$ cat src/rtl/barrel_pkg.sv
// Shared definitions for the bidirectional barrel shifter pipeline.
// Optional build macro: BARREL_FLAGS_EN (adds the registered out_zero flag).
package barrel_pkg;

  // Operation selector carried alongside every word in flight.
  typedef enum logic [1:0] {
    MODE_ROT  = 2'b00,
    MODE_LSH  = 2'b01,
    MODE_ASH  = 2'b10,
    MODE_CROT = 2'b11
  } mode_e;

  // Shift-amount width, which is also the number of pipeline stages.
  // A 1-bit floor keeps port widths legal for the smallest word size.
  function automatic int shw_of(input int width);
    return (width > 1) ? $clog2(width) : 1;
  endfunction

endpackage

$ cat src/rtl/barrel_stage.sv
// One pipeline stage: conditionally shifts/rotates its word by AMT and
// registers the result together with the operation context.
// Handshake: a word moves from in_* into this stage at a rising edge when
// in_valid && in_ready; in_ready = !out_valid || out_ready, so a full stage
// can be refilled in the same cycle its word leaves downstream.
module barrel_stage
  import barrel_pkg::*;
#(
  parameter  int WIDTH = 8,
  parameter  int AMT   = 1,
  localparam int SHW   = shw_of(WIDTH)
) (
  input  logic             clk,
  input  logic             rst,
  input  logic             in_valid,
  output logic             in_ready,
  input  logic [WIDTH-1:0] in_word,
  input  logic [SHW-1:0]   in_sel,
  input  logic             in_left,
  input  logic [1:0]       in_mode,
  input  logic             in_sign,
  output logic             out_valid,
  input  logic             out_ready,
  output logic [WIDTH-1:0] out_word,
  output logic [SHW-1:0]   out_sel,
  output logic             out_left,
  output logic [1:0]       out_mode,
  output logic             out_sign,
  output logic [WIDTH-1:0] nxt_word
);

  // Which shift-amount bit this stage resolves.
  localparam int BIT = $clog2(AMT);

  logic [WIDTH-1:0] rot_l;
  logic [WIDTH-1:0] rot_r;
  logic [WIDTH-1:0] shl;
  logic [WIDTH-1:0] shr;
  logic [AMT-1:0]   fill;

  // Shift/rotate by AMT when this stage's sel bit is set; right shifts fill
  // with the captured sign in arithmetic mode, zero otherwise.
  always_comb begin
    rot_l = {in_word[WIDTH-AMT-1:0], in_word[WIDTH-1:WIDTH-AMT]};
    rot_r = {in_word[AMT-1:0], in_word[WIDTH-1:AMT]};
    fill  = (in_mode == MODE_ASH) ? {AMT{in_sign}} : '0;
    shl   = {in_word[WIDTH-AMT-1:0], {AMT{1'b0}}};
    shr   = {fill, in_word[WIDTH-1:AMT]};
    nxt_word = in_word;
    if (in_sel[BIT]) begin
      case (in_mode)
        MODE_ROT, MODE_CROT: nxt_word = in_left ? rot_l : rot_r;
        default:             nxt_word = in_left ? shl : shr;
      endcase
    end
  end

  assign in_ready = !out_valid || out_ready;

  // Stage register: advances whenever the slot is empty or being drained.
  always_ff @(posedge clk or posedge rst) begin
    if (rst) begin
      out_valid <= 1'b0;
      out_word  <= '0;
      out_sel   <= '0;
      out_left  <= 1'b0;
      out_mode  <= 2'b00;
      out_sign  <= 1'b0;
    end else if (in_ready) begin
      out_valid <= in_valid;
      if (in_valid) begin
        out_word <= nxt_word;
        out_sel  <= in_sel;
        out_left <= in_left;
        out_mode <= in_mode;
        out_sign <= in_sign;
      end
    end
  end

endmodule

$ cat src/rtl/bidir_barrel_pipe.sv
// Pipelined bidirectional barrel shifter/rotator, one shift-amount bit per
// stage, SHW stages deep, one word per cycle.
// Optional build macro: BARREL_FLAGS_EN adds out_zero, registered with out.
// Handshake: input transfer on in_valid && in_ready, output transfer on
// out_valid && out_ready, both at a rising edge; out holds while stalled.
module bidir_barrel_pipe
  import barrel_pkg::*;
#(
  parameter  int WIDTH = 8,
  localparam int SHW   = shw_of(WIDTH)
) (
  input  logic             clk,
  input  logic             rst,
  input  logic             in_valid,
  output logic             in_ready,
  input  logic [WIDTH-1:0] data,
  input  logic [SHW-1:0]   sel,
  input  logic             left,
  input  logic [1:0]       mode,
  output logic             out_valid,
  input  logic             out_ready,
`ifdef BARREL_FLAGS_EN
  output logic             out_zero,
`endif
  output logic [WIDTH-1:0] out
);

  logic             valid_q  [SHW];
  logic             ready_up [SHW];
  logic             v_in     [SHW];
  logic [WIDTH-1:0] word_q   [SHW];
  logic [WIDTH-1:0] nxt_w    [SHW];
  logic [SHW-1:0]   sel_q    [SHW];
  logic             left_q   [SHW];
  logic [1:0]       mode_q   [SHW];
  logic             sign_q   [SHW];

  generate
    for (genvar k = 0; k < SHW; k++) begin : g_stage
      logic [WIDTH-1:0] w_src;
      logic [WIDTH-1:0] w_in;
      logic [SHW-1:0]   s_in;
      logic             l_in;
      logic [1:0]       m_in;
      logic             g_in;
      logic             rdy_dn;

      if (k == 0) begin : g_first
        // Input capture: the sign is taken from the operand as it enters.
        assign v_in[k] = in_valid;
        assign w_src   = data;
        assign s_in    = sel;
        assign l_in    = left;
        assign m_in    = mode;
        assign g_in    = data[WIDTH-1];
      end else begin : g_mid
        assign v_in[k] = valid_q[k-1];
        assign w_src   = word_q[k-1];
        assign s_in    = sel_q[k-1];
        assign l_in    = left_q[k-1];
        assign m_in    = mode_q[k-1];
        assign g_in    = sign_q[k-1];
      end

      if (k == SHW - 1) begin : g_last
        // Inversion commutes with rotation, so it is applied once here.
        assign w_in   = (m_in == MODE_CROT) ? ~w_src : w_src;
        assign rdy_dn = out_ready;
        logic unused_last;
        assign unused_last = ^{sel_q[k], left_q[k], mode_q[k], sign_q[k], nxt_w[k]};
      end else begin : g_inner
        assign w_in   = w_src;
        assign rdy_dn = ready_up[k+1];
        logic unused_nxt;
        assign unused_nxt = ^nxt_w[k];
      end

      barrel_stage #(
        .WIDTH (WIDTH),
        .AMT   (1 << k)
      ) u_stage (
        .clk       (clk),
        .rst       (rst),
        .in_valid  (v_in[k]),
        .in_ready  (ready_up[k]),
        .in_word   (w_in),
        .in_sel    (s_in),
        .in_left   (l_in),
        .in_mode   (m_in),
        .in_sign   (g_in),
        .out_valid (valid_q[k]),
        .out_ready (rdy_dn),
        .out_word  (word_q[k]),
        .out_sel   (sel_q[k]),
        .out_left  (left_q[k]),
        .out_mode  (mode_q[k]),
        .out_sign  (sign_q[k]),
        .nxt_word  (nxt_w[k])
      );
    end
  endgenerate

  assign in_ready  = ready_up[0];
  assign out_valid = valid_q[SHW-1];
  assign out       = word_q[SHW-1];

`ifdef BARREL_FLAGS_EN
  logic zero_q;

  // Zero flag loads in lockstep with the last stage word.
  always_ff @(posedge clk or posedge rst) begin
    if (rst) begin
      zero_q <= 1'b0;
    end else if (ready_up[SHW-1] && v_in[SHW-1]) begin
      zero_q <= (nxt_w[SHW-1] == '0);
    end
  end

  assign out_zero = zero_q;
`endif

endmodule

$ cat config.mk
export PLATFORM = ihp-sg13g2
export DESIGN_NAME = bidir_barrel_pipe
export DESIGN_NICKNAME = d
export VERILOG_FILES = /design/src/rtl/barrel_pkg.sv /design/src/rtl/barrel_stage.sv /design/src/rtl/bidir_barrel_pipe.sv
export SDC_FILE = /design/constraint.sdc
export NUM_CORES = 1
export LEC_CHECK = 0
export BUFFER_PORTS_ARGS = -buffer_cell sg13g2_buf_2
export CAP_MARGIN = 20
export CORE_MARGIN = 22
export CORE_UTILIZATION = 53
export CTS_CLUSTER_SIZE = 6
export DETAILED_ROUTE_END_ITERATION = 8
export PLACE_DENSITY = 0.76
export SKIP_LAST_GASP = 1
export SYNTH_ARGS = -nofsm -noshare
export SYNTH_HDL_FRONTEND = slang
export SYNTH_SLANG_ARGS = --single-unit
$ cat constraint.sdc
create_clock -name clk -period 0.9 [get_ports clk]
set_input_delay 0.045 -clock clk [delete_from_list [all_inputs] [get_ports clk]]
set_output_delay 0.045 -clock clk [all_outputs]
set_load 0.05 [all_outputs]
Word level (Yosys, flattened, before mapping)
Cells that the tools add are included.
{ "totals": {"ff_bits": 41, "latch_bits": 0, "ramBits": 0, "romBits": 0, "inputBits": 18, "output_inout_bits": 10, "wordCells": 51, "mem_count": 0} }
{ "op_classes": {"addsub": 0, "mul": 0, "div_mod_pow": 0, "magnitude_cmp": 0, "eq_ne": 6, "n_shift": 0, "mux": 15, "bitwise": 1, "reduce_logical": 15} }
{ "op_table": {"columns": ["operator", "n"], "rows": [
  ["$mux W8", 12],
  ["$eq A2 B2 Y1 const B", 6],
  ["$not A8 Y8", 1],
  ["$logic_not A2 Y1", 3],
  ["$reduce_and A2 Y1", 3],
  ["$reduce_or A2 Y1", 3],
  ["$mux W4", 1],
  ["$logic_not A1 Y1", 3],
  ["$logic_or A1 B1 Y1", 3],
  ["$mux W2", 1],
  ["$mux W1", 1]
]} }

Longest topological paths before layout
Gate-level depths: netlist of run 1.
{ "depth": {"word_depth": 5, "mapped_depth": 6, "mapped_depth_nobuf": 4} }

Cells and area by module
From an unflattened synthesis of run 1, not the netlist that was laid out.
{ "unflattened": {"hier_cells": 229, "area_unflattened_um2": 4597.4} }
{ "modules_own_cells": {"columns": ["module", "n_inst", "cells_each", "area_each_um2", "seq_area_each_um2"], "rows": [
  ["barrel_stage (g_stage[0].u_stage)", 1, 79, 1567.6, 783.8],
  ["barrel_stage (g_stage[1].u_stage)", 1, 77, 1507.7, 783.8],
  ["barrel_stage (g_stage[2].u_stage)", 1, 64, 1395.1, 783.8],
  ["bidir_barrel_pipe", 1, 9, 127.0, 0.0]
]} }

Worst setup path after synthesis of run 1
Ideal clock, no wire load.
{ "synth_timing": {"path_kind": "register to register", "from": "reg g_stage[2].u_stage.out_valid", "to": "reg g_stage[0].u_stage.out_sel[1]", "t_arrival_ns": 0.993, "required_ns": 0.778, "setup_slack_ns": -0.215, "stages_incl_launch_ff": 6, "synth_period_minus_slack_ns": 1.115, "path_cell_list": "dfrbpq_1 > nand3b_1 > o21ai_1 > buf_4 > buf_16 > mux2_1"} }
{ "synth_via": {"elab_chain_cells": 5} }
{ "synth_lines": {"columns": ["element", "line_no", "source"], "rows": [
  ["start, declared", "barrel_stage.sv:22", "output logic out_valid,"],
  ["start signal, assigned", "barrel_stage.sv:70", "out_valid <= in_valid;"],
  ["$logic_not A1 Y1", "barrel_stage.sv:58", "assign in_ready = !out_valid || out_ready;"],
  ["$logic_or A1 B1 Y1 (3 in a row)", "barrel_stage.sv:58", null],
  ["$reduce_and A2 Y1 (no line)", null, null],
  ["end signal, assigned", "barrel_stage.sv:73", "out_sel <= in_sel;"],
  ["end, declared", "barrel_stage.sv:25", "output logic [SHW-1:0] out_sel,"]
]} }
No other way between the ends.
A chain may end at the register's enable or synchronous reset.

Worst setup path in the final report of run 1
{ "layout_timing": {"from": "reg g_stage[1].u_stage.out_valid", "to": "reg g_stage[0].u_stage.out_mode[0]"} }
{ "layout_via": {"elab_chain_cells": 4} }
{ "layout_lines": {"columns": ["element", "line_no", "source"], "rows": [
  ["start, declared", "barrel_stage.sv:22", null],
  ["start signal, assigned", "barrel_stage.sv:70", null],
  ["$logic_not A1 Y1", "barrel_stage.sv:58", null],
  ["$logic_or A1 B1 Y1 (2 in a row)", "barrel_stage.sv:58", null],
  ["$reduce_and A2 Y1 (no line)", null, null],
  ["end signal, assigned", "barrel_stage.sv:75", "out_mode <= in_mode;"],
  ["end, declared", "barrel_stage.sv:27", "output logic [1:0] out_mode,"]
]} }
No other way between the ends.

==> results of run 1 <==
[cells in the mapped netlist (all sizes together) (8+ instances only)]
| cell type | number |
|---|---|
| xnor2 | 10 |
| nand2 | 21 |
| nor2 | 11 |
| o21ai | 36 |
| and2 | 10 |
| nand2b | 14 |
| inv | 8 |
| nand3 | 10 |
| dfrbpq | 38 |
| a21oi | 19 |
| buf | 14 |
| mux2 | 18 |
[routing by layer]
layer	up-vias	wire [µm]
Metal5	-	12
Metal3	34	2640
Metal2	758	3670
Metal1	1025	-
Metal4	2	191
[cell families after synthesis]
kind of cell              synth area share (%)
xor gates and xnor gates                  3.65
AOI/OAI and AO/OA                         17.2
muxes                                     8.25
DFF                                       46.8
buffers and inverters                     6.20
and+or+nand+nor                           17.9
[final timing paths]
check	depth (start not counted)	from	slack, ns	to
min in group asynchronous	2	rst	0.08	g_stage[0].u_stage.out_left
worst min-delay path	2	mode[0]	0.04	g_stage[0].u_stage.out_mode[0]
worst max register to register	5	g_stage[1].u_stage.out_valid	-0.07	g_stage[0].u_stage.out_mode[0]
worst max-delay path	5	g_stage[1].u_stage.out_valid	-0.07	g_stage[0].u_stage.out_mode[0]
worst min register to register	2	g_stage[2].u_stage.out_word[0]	0.28	g_stage[2].u_stage.out_word[0]
max in group asynchronous	4	rst	0.51	g_stage[2].u_stage.out_word[4]
[through the flow]
stage	worst slack [ns]	instances	setup TNS (ns)
finish	-0.0650	320	-0.389
global route	-0.130	320	-2.23
floorplan	-0.124	242	-1.35
CTS	-0.0573	313	-0.445
global placement	-0.0177	296	-0.0625
detailed placement	-0.0442	296	-0.199
[final cells by class]
cell class,instances,area (µm²)
multi-input cells,181,1890
repair buffers,77,826
flip-flops and latches,38,1870
clock buffers,14,167
clock inverters,2,10.9
inverters,8,45.4
fillers,347,2380
[worst max-delay path, cell delays in order, from the launching register on]
cell and delay, ns:
sg13g2_dfrbpq_1 0.18, sg13g2_nand3b_1 0.13, sg13g2_o21ai_1 0.17, sg13g2_buf_8 0.13, sg13g2_buf_1 0.09, sg13g2_mux2_1 0.16
[what timing repair did]
item | 4_1_cts | 5_1_grt
hold endpoints to repair | 1 | 2
hold buffers | 1 | 2
cloned | 0 | 0
setup endpoints to repair | 15 | 34
pin swaps | 3 | 9
setup buffers | 0 | 5
resized for setup | 5 | 14
[report_power, final]
part | switching, µW | total, µW | internal (µW)
Combinational | 872 | 1620 | 746
Sequential | 266 | 3150 | 2880
Clock | 382 | 817 | 435
[state kept, by name, indices dropped and copies added (netlist names)]
register / count
g_stage.u_stage.out_sel: 3
g_stage.u_stage.out_word: 24
g_stage.u_stage.out_valid: 3
g_stage.u_stage.out_mode: 4
g_stage.u_stage.out_sign: 2
g_stage.u_stage.out_left: 2
==> Flow_metrics.wiki, run 1 <==
{| class="wikitable"
! Metric !! Value
|-
| Worst Tran Pin Value || 0.206 ns
|-
| Number of instances in the synthesized netlist || 242
|-
| Max Clk Rate || 1.04 GHz
|-
| Category of the most critical setup path || reg -> reg
|-
| Synth-to-Final Area Change || 20.8%
|-
| Max-cap check violation count || 0
|-
| Worst hold-check path type || in -> reg
|-
| Via/cell ratio || 5.68
|-
| Total number of nets in the final design || between 300 and 400
|-
| Final hold slack || between 0.03 and 0.04 ns
|-
| Total grt overflow || 0
|-
| Row count || 22
|-
| Global-route wire length before repair || 10.7 mm
|-
| Setup-failing EPs final || 12
|-
| Final cycle utilization of the critical path || 107%
|-
| Total non-filler cell area in the finished layout || 4810 µm²
|-
| Max-fanout violation count || 0
|-
| Metal4 usage || 0%
|-
| Initial antenna violation count || 0
|-
| Leakage || around 0.18 µW
|-
| Setup repair after global routing missed its margin || true
|-
| Die footprint || 17100 µm²
|-
| Clock Pin Slew Worst Setup and Hold Paths || 0.04 ns
|-
| Violated checks || setup timing
|-
| Worst-Skew Late Latency || 0.22 ns
|-
| CTS Root Buffer Type || sg13g2_buf_4
|-
| Number of vias in the routed layout || 1819
|-
| Final Hold Violating Endpoints || 0
|-
| Power density over cell area || around 1200 nW/µm²
|-
| Most frequent cells in the layout || 36 x sg13g2_o21ai_1, 35 x sg13g2_dfrbpq_1, 35 x sg13g2_buf_2
|-
| Detailed placement HPWL || 5.15 mm
|-
| Final standard cell utilization of the core || roughly two thirds
|-
| Clock tree sinks || 38
|-
| Cell area after synthesis || 3980 µm²
|-
| Worst rel slew slack || 91.8%
|-
| Pin count of the biggest net entering global routing || 9
|-
| Via count of the first global-routing pass || roughly 1800
|-
| Iteration-0 DRC Markers || 67
|-
| Dominant cells by area after synthesis || sg13g2_dfrbpq_1 47%, sg13g2_o21ai_1 8.2%, sg13g2_mux2_1 7.8%, sg13g2_a21oi_1 4.3%, sg13g2_nand2_1 3.6%
|-
| Proportion of layout cells with a drive suffix above 1 || 20.6%
|-
| DRC errors left || 0
|-
| Post-synth top area share || 46.8%
|-
| Detailed-routing iteration count for the pre-antenna-repair pass || 4
|-
| Mean routed wirelength per cell || around 20 µm
|-
| Initial core utilization || 55.4%
|-
| Type of element capturing the critical path || register
|-
| IO Count || 28
|-
| Residual antenna-violating net count after detailed routing || 0
|-
| Primary flip-flop cell chosen by synthesis mapping || sg13g2_dfrbpq_1
|-
| Power consumption || 5580 µW
|-
| Post-Synthesis Net Count || 260
|-
| Post-layout minimum cycle time || 0.965 ns
|-
| Worst setup SP type || register
|-
| Maximum clock path buffer count || 2
|-
| Overall global routing resource usage || between 5 and 6%
|-
| Slew Viols, Final || 0
|-
| Crit path arrival time || 1.07 ns
|-
| Post-synthesis area per instance || 16.4 µm²
|-
| Required time at the endpoint of the critical path || 1.00 ns
|-
| Tapcell count || 0
|-
| Maximum vdd ir drop || 6.48 mV
|-
| Share of synthesized area occupied by flip-flops and latches || 46.8%
|-
| Seq cells post-synth || 38
|-
| Number of buffers added on ports || 27
|-
| Number of levels in the clock H-tree || 3
|-
| Warnings from Yosys || 1
|-
| Layout Skew || 0.00605 ns
|-
| Width of the die || 131 µm
|-
| Status || finished with violations
|-
| CP Max Fanout || 8
|-
| Die Ht || 131 µm
|-
| Most common library cell in the layout ignoring fill and taps || sg13g2_o21ai_1
|-
| Global route hottest layer || Metal2
|-
| Global placement routability congestion || 0.503
|-
| Cell type with the highest aggregate area in the netlist || sg13g2_dfrbpq_1
|-
| GRT Metal3 Usage || 7.99%
|-
| Placed inst area || about 4500 µm²
|-
| Routing usage on Metal2 || 14.4%
|-
| Post-synthesis cell type count || 28
|-
| Sum of routed wire length over all layers || ~6.5 mm
|-
| Floorplan Core Area || 7190 µm²
|-
| CTS tree || built
|-
| Fin worst setup slack || -0.0650 ns
|-
| N_diodes || 0
|-
| Inserted Clock Buffers || 9
|}
No activity file was read; power rests on OpenSTA's default activity.
==> inputs of run 2 (changes only) <==
Settings changed: SETUP_SLACK_MARGIN set to 0.15.
==> run 2 against run 1 <==
The run still ends with setup timing unresolved. Sequential power is essentially flat. First-iteration DRC count grew 72%. Non-clock buffer count grew 6. Cell count grew 1.6%. Routed wire length grew 0.92%. Total power grew 0.62%. Flip-flop and latch count is the same. Die area is the same. Fmax shrank 5.7%. Worst hold slack lost 0.0069 ns. Clock skew grew 0.0042 ns. Global-route usage grew 0.053 points. Highest routed layer is now Metal4.
==> Flow_metrics.wiki, run 2 (same netlist as run 1, synthesis figures left out) <==
{| class="wikitable"
! Metric !! Value
|-
| Clock tree sinks || 38
|-
| Most frequent cells in the layout || 36 x sg13g2_o21ai_1, 35 x sg13g2_buf_1, 35 x sg13g2_buf_2
|-
| Violated checks || setup timing
|-
| Setup repair after global routing missed its margin || true
|-
| IO Count || 28
|-
| Clock Pin Slew Worst Setup and Hold Paths || 0.04 ns
|-
| Routed Metal3 length || 2.60 mm
|-
| Final hold slack || 0.0310 ns
|-
| Die Ht || around 130 µm
|-
| Status || finished with violations
|-
| Fin worst setup slack || -0.123 ns
|-
| Layout Skew || 0.0102 ns
|-
| Worst hold-check path type || in -> reg
|-
| Initial antenna violation count || 0
|-
| Slew Viols, Final || 0
|-
| Registers with the most flip-flops || g_stage.u_stage.out_word: 24 flops, g_stage.u_stage.out_mode: 4 flops
|-
| Category of the most critical setup path || reg -> reg
|-
| Critical Path Slowest Stage Cell || sg13g2_dfrbpq_2
|-
| Row count || 22
|-
| Max-cap check violation count || 0
|-
| Worst setup SP type || register
|-
| Final cycle utilization of the critical path || 114%
|-
| Worst Tran Pin Value || approximately 0.21 ns
|-
| Die footprint || about 17000 µm²
|-
| Metal2 wire length || 3.67 mm
|-
| Synth-to-Final Area Change || 23.0%
|-
| Series of cell instances along the critical path || nand3b_1 > o21ai_1 > buf_4 > buf_8 > mux2_1
|-
| Detailed-routing iteration count for the pre-antenna-repair pass || 4
|-
| Max-fanout violation count || 0
|-
| Floorplan Core Area || 7190 µm²
|-
| Routed length on Metal4 || 299 µm
|-
| Number of vias in the routed layout || 1854
|-
| N_diodes || 0
|-
| Total number of nets in the final design || approximately 340
|-
| CP Max Fanout || 8
|-
| Sum of routed wire length over all layers || between 6 and 7 mm
|-
| Worst R2R Setup Slack || -0.12 ns
|-
| Residual antenna-violating net count after detailed routing || 0
|-
| Overall global routing resource usage || 5.46%
|-
| Post-layout minimum cycle time || 1.02 ns
|-
| Critical path buffer and inverter count || 2
|-
| CTS tree || built
|-
| Worst-Skew Late Latency || 0.23 ns
|-
| Cell family with most CP delay || buffers and inverters
|-
| Biggest register || g_stage.u_stage.out_word
|-
| Iteration-0 DRC Markers || 115
|-
| Filler cell count in the final layout || ~340
|-
| Via count of the first global-routing pass || 1783
|-
| Crit path arrival time || 1.13 ns
|-
| Post-Route Setup TNS || -2.18 ns
|-
| Maximum clock path buffer count || 2
|-
| Setup-failing EPs final || 27
|-
| Mean routed wirelength per cell || around 20 µm
|-
| Final Hold Violating Endpoints || 0
|-
| Initial core utilization || 55.4%
|-
| Global-route wire length before repair || 10.6 mm
|-
| Width of the die || approximately 130 µm
|-
| Tapcell count || 0
|-
| Flip-flop count of the largest register after layout || 24
|-
| Most common library cell in the layout ignoring fill and taps || sg13g2_o21ai_1
|-
| Inserted Clock Buffers || 9
|-
| Pin count of the biggest net entering global routing || 9
|-
| Worst rel slew slack || 91.6%
|-
| Worst path max stage delay || 0.19 ns
|-
| Leakage || 0.179 µW
|-
| Number of levels in the clock H-tree || 3
|-
| Power density over cell area || around 1100 nW/µm²
|-
| Max Clk Rate || 0.977 GHz
|-
| Global placement routability congestion || 0.503
|-
| CTS Root Buffer Type || sg13g2_buf_4
|-
| DRC errors left || 0
|-
| Via/cell ratio || 5.70
|-
| Number of buffers added on ports || 27
|-
| Type of element capturing the critical path || register
|-
| Total grt overflow || 0
|-
| Detailed placement HPWL || 5.03 mm
|-
| Proportion of layout cells with a drive suffix above 1 || 24.3%
|-
| Required time at the endpoint of the critical path || 1.01 ns
|-
| Maximum vdd ir drop || 8.45 mV
|}
run 2: changes by cell type in the layout (fill, tap and decap cells not counted), sizes merged:
| cell | before | now |
|---|---|---|
| buf | 88 | 94 |
| dlygate4sd3 | 3 | 2 |
run 2: metal layers:
metal	up-vias	share of wire, %	track usage [%]
Metal5	-	0	0
Metal4	0	4.5	0
Metal3	50	40	7.76
Metal2	767	56	15.0
Metal1	1037	-	-
run 2: layout make-up:
type,instances,area (µm²),share of cell area (%)
sequential,38,1870,38.2
clock inverter,2,10.9,0.222
clock buffer,13,160,3.26
inverter,8,45.4,0.927
multi-input combinational,181,1920,39.1
timing repair buffer,83,893,18.2
run 2: worst paths after layout:
kind,startpoint,end,cells past startpoint
worst max-delay path,g_stage[2].u_stage.out_valid,g_stage[0].u_stage.out_sel[1],5
worst min-delay path,sel[2],g_stage[0].u_stage.out_sel[2],2
worst max register to register,g_stage[2].u_stage.out_valid,g_stage[0].u_stage.out_sel[1],5
worst min register to register,g_stage[2].u_stage.out_word[1],g_stage[2].u_stage.out_word[1],2
max in group asynchronous,rst,g_stage[0].u_stage.out_word[3],3
min in group asynchronous,rst,g_stage[0].u_stage.out_word[0],2
run 2: stage by stage:
step           cells  instance area [µm²]  setup slack (ns)  util, %  total power, µW
6_report         325                 4900            -0.123     68.1             5620
5_1_grt          325                 4900            -0.201     68.1             5910
4_1_cts          321                 4820           -0.0335     67.1             5630
3_5_place_dp     294                 4460           -0.0173     62.1             4730
3_3_place_gp     294                 4460           -0.0164     62.1             4690
2_1_floorplan    242                 4000            -0.124        -             4270
run 2: where the power goes:
part	internal [µW]	total (µW)	switching [µW]
clock network	423	812	389
logic	775	1640	865
registers	2890	3170	278
total	4090	5620	1530
run 2: repair_timing:
item | 4_1_cts | 5_1_grt
hold buffers | 1 | 1
gates resized for setup | 19 | 10
endpoints found under the setup margin | 36 | 38
setup buffers | 11 | 3
pin swaps | 13 | 3
hold endpoints to repair | 1 | 1
==> inputs of run 3 (changes only) <==
Settings changed: CORE_UTILIZATION 53 to 54, SYNTH_HIERARCHICAL set to 1.
==> run 3 against run 2 <==
Fmax rose by 7.8%. Via count fell by 15%. Critical path type unchanged. Design area fell by 4.9%. Combinational power rose by 15%. Die area fell by 2.2%. Largest power group unchanged. Register-to-register slack improved by 0.07 ns. The run still ends with setup timing unresolved. Core utilization fell by 2.2 points. Synthesized cell count fell by 14%. Clock-buffer cell count did not move. Sequential share of layout area rose by 2.0 points.
==> Flow_metrics.wiki, run 3 <==
{| class="wikitable"
! Metric !! Value
|-
| Biggest register || g_stage.u_stage/out_word
|-
| Row count || 22
|-
| Number of vias in the routed layout || 1584
|-
| Detailed-routing iteration count for the pre-antenna-repair pass || 6
|-
| Residual antenna-violating net count after detailed routing || 0
|-
| Type of element capturing the critical path || register
|-
| Category of the most critical setup path || reg -> reg
|-
| Inserted Clock Buffers || 9
|-
| Number of instances in the synthesized netlist || ~210
|-
| Proportion of layout cells with a drive suffix above 1 || between 20% and 30%
|-
| Global-route wire length before repair || 9.97 mm
|-
| Setup repair after global routing missed its margin || true
|-
| Global placement routability congestion || 0.487
|-
| Clock Pin Slew Worst Setup and Hold Paths || 0.04 ns
|-
| Sum of routed wire length over all layers || between 6 and 7 mm
|-
| Cell area after synthesis || 3920 µm²
|-
| Worst setup SP type || register
|-
| IO Count || 28
|-
| Max Clk Rate || about 1.1 GHz
|-
| Worst-Skew Late Latency || 0.22 ns
|-
| Status || finished with violations
|-
| CP Max Fanout || 4
|-
| Synth-to-Final Area Change || 18.7%
|-
| Total non-filler cell area in the finished layout || 4660 µm²
|-
| Final standard cell utilization of the core || 65.9%
|-
| Die Ht || 129 µm
|-
| Post-placement worst setup slack || -0.0325 ns
|-
| Area of combinational cells with multiple inputs || around 1800 µm²
|-
| Crit path arrival time || 1.06 ns
|-
| Routed Metal3 length || 2.43 mm
|-
| Filler cell count in the final layout || ~340
|-
| Slew Viols, Final || 0
|-
| DRC errors left || 0
|-
| Final cycle utilization of the critical path || 105%
|-
| Metal2 wire length || 3.70 mm
|-
| Fin worst setup slack || -0.0490 ns
|-
| Tapcell count || 0
|-
| Post-synthesis area per instance || 19.0 µm²
|-
| Initial antenna violation count || 0
|-
| Via count of the first global-routing pass || around 1700
|-
| Setup-failing EPs final || 18
|-
| Routed length on Metal4 || about 110 µm
|-
| Number of levels in the clock H-tree || 3
|-
| Maximum clock path buffer count || 2
|-
| Worst rel slew slack || 91.2%
|-
| Warnings from Yosys || 6
|-
| Maximum vdd ir drop || 8.00 mV
|-
| Via/cell ratio || 5.54
|-
| Worst hold-check path type || in -> reg
|-
| Detailed placement HPWL || 4.91 mm
|-
| Violated checks || setup timing
|-
| Floorplan Core Area || 7070 µm²
|-
| Max-cap check violation count || 0
|-
| Total grt overflow || 0
|-
| Worst Tran Pin Value || 0.220 ns
|-
| Overall global routing resource usage || 5.61%
|-
| Power density over cell area || 1250 nW/µm²
|-
| Mean routed wirelength per cell || 21.8 µm
|-
| Iteration-0 DRC Markers || 73
|-
| CTS Root Buffer Type || sg13g2_buf_4
|-
| Pin count of the biggest net entering global routing || 9
|-
| Total number of nets in the final design || 300
|-
| Most frequent cells in the layout || 33 x sg13g2_buf_1, 33 x sg13g2_dfrbpq_1, 33 x sg13g2_buf_2
|-
| Placed inst area || 4310 µm²
|-
| Footprint of the flip-flops and latches || ~1900 µm²
|-
| Width of the die || approximately 130 µm
|-
| Layout Skew || roughly 0.0048 ns
|-
| Initial core utilization || between 50% and 60%
|-
| N_diodes || 0
|-
| Clock tree sinks || 38
|-
| Leakage || 0.185 µW
|-
| Post-layout minimum cycle time || 0.949 ns
|-
| Worst R2R Setup Slack || -0.05 ns
|-
| Flip-flop count of the largest register after layout || 24
|-
| Registers with the most flip-flops || g_stage.u_stage/out_word: 24 flops, g_stage.u_stage/out_mode: 4 flops
|-
| Post-Synthesis Net Count || about 230
|-
| CTS tree || built
|-
| Required time at the endpoint of the critical path || 1.01 ns
|-
| Die footprint || 16700 µm²
|-
| Final Hold Violating Endpoints || 0
|-
| Max-fanout violation count || 0
|-
| Number of buffers added on ports || 27
|}
-- run 3: layer usage --
metal	part of all wire [%]	track usage (%)
Metal5	0	0
Metal4	1.7	0
Metal3	39	7.75
Metal2	59	15.7
-- run 3: worst max-delay path: stages, from the launching register on --
cell and delay (ns):
sg13g2_dfrbpq_2 0.21, sg13g2_nand2_2 0.10, sg13g2_buf_2 0.11, sg13g2_xnor2_1 0.11, sg13g2_nor2b_1 0.09, sg13g2_a21o_1 0.11, sg13g2_mux2_2 0.13
-- run 3: stage by stage --
step                instances  hold WS [ns]  setup TNS, ns  total power [µW]
floorplan                 207         0.142          -3.57              4450
global placement          261         0.222         -0.165              4890
detailed placement        261         0.225         -0.209              4930
CTS                       280       0.00529         -0.361              5770
global route              286        0.0213          -2.12              6110
finish                    286        0.0449         -0.408              5810
-- run 3: repair_timing --
| item | CTS | global route |
|---|---|---|
| hold endpoints to repair | 1 | 2 |
| hold buffers | 1 | 2 |
| setup buffers | 3 | 4 |
| pin swaps | 9 | 7 |
| gates resized for setup | 5 | 8 |
| endpoints found under the setup margin | 36 | 37 |
-- run 3: power by group --
part | switching (µW) | internal, µW
clock network | 380 | 422
registers | 220 | 2910
logic | 933 | 943
total | 1530 | 4280
-- run 3: worst paths after layout --
path / startpoint / endpoint / depth (start not counted)
max: g_stage[1].u_stage/out_mode[0] / g_stage[2].u_stage/out_word[1] / 6
min: mode[1] / g_stage[0].u_stage/out_mode[1] / 2
max reg2reg: g_stage[1].u_stage/out_mode[0] / g_stage[2].u_stage/out_word[1] / 6
min reg2reg: g_stage[0].u_stage/out_valid / g_stage[1].u_stage/out_valid / 1
max in group asynchronous: rst / g_stage[0].u_stage/out_sel[2] / 4
min in group asynchronous: rst / g_stage[2].u_stage/out_valid / 2
-- run 3: area by class of cell --
type                            instances  area share (%)
Timing Repair Buffer                   73            16.1
Inverter                               12            1.60
Multi-Input combinational cell        148            38.5
Clock buffer                           13            3.43
Sequential cell                        38            40.2
Clock inverter                          2           0.234
